[src/rtl/seq_wide_adder_ctrl_pkg.sv]
// Shared types and helpers for the sequential wide adder controller.
package seq_wide_adder_ctrl_pkg;

    typedef enum logic [1:0] {
        ST_IDLE = 2'd0,
        ST_RUN  = 2'd1,
        ST_DONE = 2'd2
    } state_e;

    // Slice index width: clog2 of the slice count, never less than one bit.
    function automatic int unsigned idx_width(input int unsigned n);
        return (n < 2) ? 1 : $clog2(n);
    endfunction

endpackage

[src/rtl/seq_wide_adder_ctrl_param_adder.sv]
// Parameterised ripple-carry adder slice.
module param_adder #(
    parameter int unsigned WIDTH = 4
) (
    input  logic [WIDTH-1:0] i_a,
    input  logic [WIDTH-1:0] i_b,
    input  logic             i_cin,
    output logic [WIDTH-1:0] o_sum,
    output logic             o_cout
);

    // Bitwise ripple from LSB to MSB.
    always_comb begin
        logic carry;
        carry = i_cin;
        o_sum = '0;
        for (int unsigned i = 0; i < WIDTH; i++) begin
            o_sum[i] = i_a[i] ^ i_b[i] ^ carry;
            carry    = (i_a[i] & i_b[i]) | (carry & (i_a[i] ^ i_b[i]));
        end
        o_cout = carry;
    end

endmodule

[src/rtl/seq_wide_adder_ctrl.sv]
// Multi-cycle wide add/subtract reusing one narrow adder slice, LSB slice first.
module seq_wide_adder_ctrl
    import seq_wide_adder_ctrl_pkg::*;
#(
    parameter int unsigned WIDTH      = 4,
    parameter int unsigned NUM_SLICES = 4
) (
    input  logic                        i_clk,
    input  logic                        i_rst_n,
    input  logic                        i_start,
    output logic                        o_ready,
    input  logic [WIDTH*NUM_SLICES-1:0] i_op_a,
    input  logic [WIDTH*NUM_SLICES-1:0] i_op_b,
    input  logic                        i_carry,
    input  logic                        i_sub,
    output logic                        o_valid,
    input  logic                        i_ack,
    output logic [WIDTH*NUM_SLICES-1:0] o_sum,
    output logic                        o_carry,
    output logic                        o_overflow
);

    localparam int unsigned OPW = WIDTH * NUM_SLICES;
    localparam int unsigned IW  = idx_width(NUM_SLICES);
    localparam logic [IW-1:0] LAST_IDX = IW'(NUM_SLICES - 1);

    state_e           state_q, state_d;
    logic [IW-1:0]    idx_q, idx_d;
    logic [OPW-1:0]   op_a_q, op_a_d;
    logic [OPW-1:0]   op_b_q, op_b_d;
    logic             carry_q, carry_d;
    logic [OPW-1:0]   sum_q, sum_d;
    logic             cout_q, cout_d;
    logic             ovf_q, ovf_d;

    logic [WIDTH-1:0] a_slice, b_slice, slice_sum;
    logic             slice_cout;

    // Select the operand slices addressed by the current index.
    always_comb begin
        a_slice = op_a_q[idx_q*WIDTH +: WIDTH];
        b_slice = op_b_q[idx_q*WIDTH +: WIDTH];
    end

    param_adder #(
        .WIDTH (WIDTH)
    ) u_slice_adder (
        .i_a    (a_slice),
        .i_b    (b_slice),
        .i_cin  (carry_q),
        .o_sum  (slice_sum),
        .o_cout (slice_cout)
    );

    // Next-state, datapath updates and handshake outputs.
    always_comb begin
        state_d = state_q;
        idx_d   = idx_q;
        op_a_d  = op_a_q;
        op_b_d  = op_b_q;
        carry_d = carry_q;
        sum_d   = sum_q;
        cout_d  = cout_q;
        ovf_d   = ovf_q;
        o_ready = 1'b0;
        o_valid = 1'b0;

        unique case (state_q)
            ST_IDLE: begin
                o_ready = 1'b1;
                if (i_start) begin
                    // Subtract is A + ~B + 1, so invert B and force carry-in.
                    op_a_d  = i_op_a;
                    op_b_d  = i_sub ? ~i_op_b : i_op_b;
                    carry_d = i_sub | i_carry;
                    idx_d   = '0;
                    state_d = ST_RUN;
                end
            end
            ST_RUN: begin
                sum_d[idx_q*WIDTH +: WIDTH] = slice_sum;
                carry_d = slice_cout;
                if (idx_q == LAST_IDX) begin
                    idx_d   = '0;
                    cout_d  = slice_cout;
                    ovf_d   = (op_a_q[OPW-1] == op_b_q[OPW-1]) &&
                              (sum_d[OPW-1] != op_a_q[OPW-1]);
                    state_d = ST_DONE;
                end else begin
                    idx_d = idx_q + 1'b1;
                end
            end
            ST_DONE: begin
                o_valid = 1'b1;
                if (i_ack) begin
                    state_d = ST_IDLE;
                end
            end
            default: begin
                state_d = ST_IDLE;
            end
        endcase
    end

    // State and datapath registers.
    always_ff @(posedge i_clk or negedge i_rst_n) begin
        if (!i_rst_n) begin
            state_q <= ST_IDLE;
            idx_q   <= '0;
            op_a_q  <= '0;
            op_b_q  <= '0;
            carry_q <= 1'b0;
            sum_q   <= '0;
            cout_q  <= 1'b0;
            ovf_q   <= 1'b0;
        end else begin
            state_q <= state_d;
            idx_q   <= idx_d;
            op_a_q  <= op_a_d;
            op_b_q  <= op_b_d;
            carry_q <= carry_d;
            sum_q   <= sum_d;
            cout_q  <= cout_d;
            ovf_q   <= ovf_d;
        end
    end

    assign o_sum      = sum_q;
    assign o_carry    = cout_q;
    assign o_overflow = ovf_q;

endmodule

[config.mk]
export PLATFORM = asap7
export DESIGN_NAME = seq_wide_adder_ctrl
export DESIGN_NICKNAME = d
export VERILOG_FILES = /design/src/rtl/seq_wide_adder_ctrl_pkg.sv /design/src/rtl/seq_wide_adder_ctrl_param_adder.sv /design/src/rtl/seq_wide_adder_ctrl.sv
export SDC_FILE = /design/constraint.sdc
export NUM_CORES = 1
export LEC_CHECK = 0
export BUFFER_PORTS_ARGS = -buffer_cell BUFx2_ASAP7_75t_R
export CAP_MARGIN = 5
export CELL_PAD_IN_SITES_DETAIL_PLACEMENT = 1
export CELL_PAD_IN_SITES_GLOBAL_PLACEMENT = 1
export CORE_UTILIZATION = 25
export CORNER = TC
export DETAILED_ROUTE_END_ITERATION = 12
export GPL_TIMING_DRIVEN = 0
export PLACE_DENSITY_LB_ADDON = 0.1
export SYNTH_ARGS = -nofsm -noshare
export SYNTH_HDL_FRONTEND = slang
export SYNTH_SLANG_ARGS = --single-unit
export TNS_END_PERCENT = 5
[constraint.sdc]
# times in ps, capacitances in fF
create_clock -name i_clk -period 450 [get_ports i_clk]
set_input_delay 22.5 -clock i_clk [delete_from_list [all_inputs] [get_ports i_clk]]
set_output_delay 22.5 -clock i_clk [all_outputs]
set_load 1 [all_outputs]
==> flow_metrics.py <==
metrics = {
    "yosys": {
        "ys_seq_area_frac": 0.474,
        "synthSimpleGateAreaFrac": 0.164,
        "ys.flop_type": "DFFASRHQNx1",
        "synth_comb_area_leader": "compound AO/OA/AOI/OAI gates",
        "async_flop_share": 1.00,
        "synth_cells": 304,
        "ys_types": 27,
        "synth_compound_area_frac": 0.194,
        "yosys_warnings": 1,
        "syn_avg_cell_area_um2": 0.145,
        "ys_seq_elements": 55,
        "synthAdderAreaFrac": 0.0186,
        "synth_xor_area_frac": 0.0584,
        "synthesis.area_um2": 44.0,
    },
    "placed_design": {
        "hpwlAfterDp_um": 722,
        "place_congestion": 0.540,
        "dp_slack_ps": -101,
        "io_buffers": 56,
    },
    "sta": {
        "final_hold_viol_count": 0,
        "min_period_ps": 477,
        "whs_ps": 2.89,
        "fin_tns_setup_ps": -113,
        "tightest_slew_ps": 261,
        "finClkSkew_ps": 5.33,
        "fmax_ghz": 2.10,
        "finalSetupViolCount": 9,
        "fin_crit_sh": 1.06,
        "setup_slack_ps": -26.9,
        "slew-limit-headroom": 0.185,
        "final-max-slew-violation-count": 0,
        "rsz0062_at_grt": "true",
    },
    "routing": {
        "viasPerCell": 5.46,
        "m3_wirelength_um": 488,
        "drt_iter0_markers": 36,
        "wl_per_cell_um": 1.77,
        "antenna_left": 0,
        "dr.pass1.iters": 3,
        "wl_um": 1010,
        "drcViolationCount": 0,
        "dr_wl_m4_um": 54,
        "wl_m2_um": 437,
        "vias": 3118,
    },
    "floorplanning": {
        "boundaryPins": 58,
        "die_area_um2": 233,
        "die_y_um": 15.3,
        "core_area_um2": 171,
        "start_util": 0.256,
        "dieWidth_um": 15.3,
        "rows": 48,
    },
    "critical_path": {
        "critPathKind": "reg -> reg",
        "required_ps": 495,
        "start_kind": "flip-flop",
        "arrival_ps": 521,
        "cp_max_fo": 7,
        "critPathCaptureType": "flip-flop",
    },
    "pwr": {
        "p_total_uw": 1050,
        "p_int_uw": 630,
        "leakagePower_uw": 0.0402,
        "combPwrFrac": 0.632,
        "powerDensity_mw_per_mm2": 17800,
        "p_clk_frac": 0.079,
        "power_frac_seq": 0.289,
        "swShare": 0.398,
        "peakVddDrop_mv": 4.79,
        "power_switching_uw": 416,
    },
    "clock_tree": {
        "clockBufferDepth": 2,
        "cts_num_sinks": 55,
        "clockRootBuffer": "BUFx4",
        "htreeDepth": 2,
        "clk_pin_slew_worst_paths_ps": 34,
        "insertion_delay_ps": 62,
        "numCtsBuffers": 5,
        "cts_tree": "done",
    },
    "final_layout": {
        "fin_nets": 516,
        "area_growth_syn_to_layout_pct": 33.4,
        "diodes": 0,
        "drive_above_1_share": 0.448,
    },
    "global_route": {
        "grt_max_degree": 56,
        "overflow": 0,
        "grt_use_total": 0.0555,
        "grt_pass1_wl_um": 1580,
        "grt_pass1_vias": 3158,
    },
    "job": {
        "cap_viol_max_count": 0,
    },
    "min_path": {
        "holdCritPathClass": "in -> reg",
    },
    "outcome": {
        "violations": "negative setup slack",
        "status": "finished, violations left",
    },
}
==> routing by layer <==
metal,vias to the layer above,GRT usage,share of wire
M1,1233,-,-
M2,1752,0.126,0.43
M3,101,0.109,0.48
M4,32,0.0187,0.053
M5,0,0.0170,0.032
M6,0,0,0
M7,-,0,0
==> state kept, by name (all words and copies together), names as in the netlist <==
signal and cells:
o_sum 16, op_a_q 16, op_b_q 16, idx_q 2, state_q 2, carry_q 1, o_carry 1, o_overflow 1
==> final timing paths <==
kind	from	cells after the start	slack, ps	to
min in group asynchronous	i_rst_n	1	9	o_sum[15]$_DFFE_PN0P_
max	idx_q[1]$_DFFE_PN0P_	16	-27	o_overflow$_DFFE_PN0P_
min reg2reg	o_sum[0]$_DFFE_PN0P_	1	56	o_sum[0]$_DFFE_PN0P_
min	i_op_b[0]	3	3	op_b_q[0]$_DFFE_PN0P_
max in group asynchronous	i_rst_n	1	389	op_a_q[0]$_DFFE_PN0P_
max reg2reg	idx_q[1]$_DFFE_PN0P_	16	-27	o_overflow$_DFFE_PN0P_
==> repair_timing <==
| item | 4_1_cts | 5_1_grt |
|---|---|---|
| resized for setup | 0 | 5 |
| endpoints found under the setup margin | 9 | 12 |
| hold buffers | 38 | 5 |
| pin swaps | 6 | 9 |
| endpoints found under the hold margin | 25 | 5 |
| setup buffers | 3 | 7 |
==> synth_stat cells, types with 2 or more instances <==
master,count,area share
OAI21x1,6,0.016
NOR2x1,16,0.032
XNOR2x2,7,0.026
AND2x2,10,0.020
INVx2,2,0.0027
AND4x1,2,0.0046
OR2x2,3,0.0060
XOR2x2,9,0.033
BUFx6f,8,0.027
INVx1,40,0.040
BUFx3,4,0.0080
OA21x2,34,0.079
AOI21x1,2,0.0053
OR3x1,3,0.0060
AND3x1,3,0.0060
NAND2x1,42,0.084
DFFASRHQNx1,55,0.47
FAx1,4,0.019
OA211x2,9,0.024
AO21x1,32,0.064
BUFx2,7,0.012
==> cell usage in the layout, fill, tap and decap left out, types with 2 or more instances in the layout <==
| cell type | synthesis | final |
|---|---|---|
| NAND2x1 | 42 | 41 |
| OAI21x1 | 6 | 6 |
| BUFx2 | 7 | 105 |
| TIEHIx1 | 1 | 55 |
| DFFASRHQNx1 | 55 | 55 |
| AO21x1 | 32 | 32 |
| AOI21x1 | 2 | 2 |
| AND4x1 | 2 | 2 |
| AND2x4 | 1 | 2 |
| OA21x2 | 34 | 34 |
| FAx1 | 4 | 4 |
| AND3x1 | 3 | 3 |
| BUFx3 | 4 | 12 |
| XNOR2x2 | 7 | 7 |
| OR3x1 | 3 | 3 |
| INVx1 | 40 | 40 |
| INVx4 | 0 | 2 |
| BUFx6f | 8 | 9 |
| XOR2x2 | 9 | 9 |
| BUFx12f | 0 | 2 |
| BUFx4 | 0 | 5 |
| AND2x2 | 10 | 9 |
| INVx2 | 2 | 2 |
| OR2x2 | 3 | 3 |
| OA211x2 | 9 | 9 |
| NOR2x1 | 16 | 16 |
==> worst max-delay path, stage by stage, from the launching register on <==
cell	delay, ps
DFFASRHQNx1	64
BUFx6f	24
BUFx12f	19
NAND2x2	8
OA211x2	36
INVx1	9
OA21x2	25
FAx1	26
FAx1	29
INVx1	20
FAx1	25
INVx1	18
FAx1	64
BUFx3	31
OR3x1	27
AND3x1	18
AOI21x1	12
==> kinds of logic (layout without fill, tap and decap cells) <==
family / Yosys count / after routing
adders and majority gates: 4 / 4
buffers and inverters: 62 / 179
DFF: 55 / 55
and+or+nand+nor: 81 / 81
xor gates and xnor gates: 16 / 16
AOI/OAI and AO/OA: 85 / 85
other: 1 / 55
==> final cells by class <==
| cell class | instances | area (um^2) |
|---|---|---|
| tap | 96 | 2.80 |
| clock inverter | 2 | 0.175 |
| buffer | 19 | 2.33 |
| fill | 1021 | 113 |
| inverter | 43 | 1.94 |
| tie | 55 | 2.41 |
| clock buffer | 6 | 0.714 |
| timing repair buffer | 109 | 8.21 |
| multi-input combinational | 186 | 19.2 |
| sequential | 55 | 20.8 |
==> power by group through the flow <==
stage	Combinational (uW)	Clock [uW]	Sequential, uW
final	661	82.4	302
after global routing	700	89.0	308
after CTS	628	84.7	303
after detailed placement	581	0	308
after global placement	579	0	307
after floorplan	473	0	301
==> metrics by stage <==
step	util	cells	area (um^2)
detailed placement	0.311	510	53.4
floorplan	-	358	46.5
CTS	0.334	559	57.3
global placement	0.311	510	53.4
finish	0.342	571	58.6
global route	0.342	571	58.6
(Power assumes the default switching activity.)
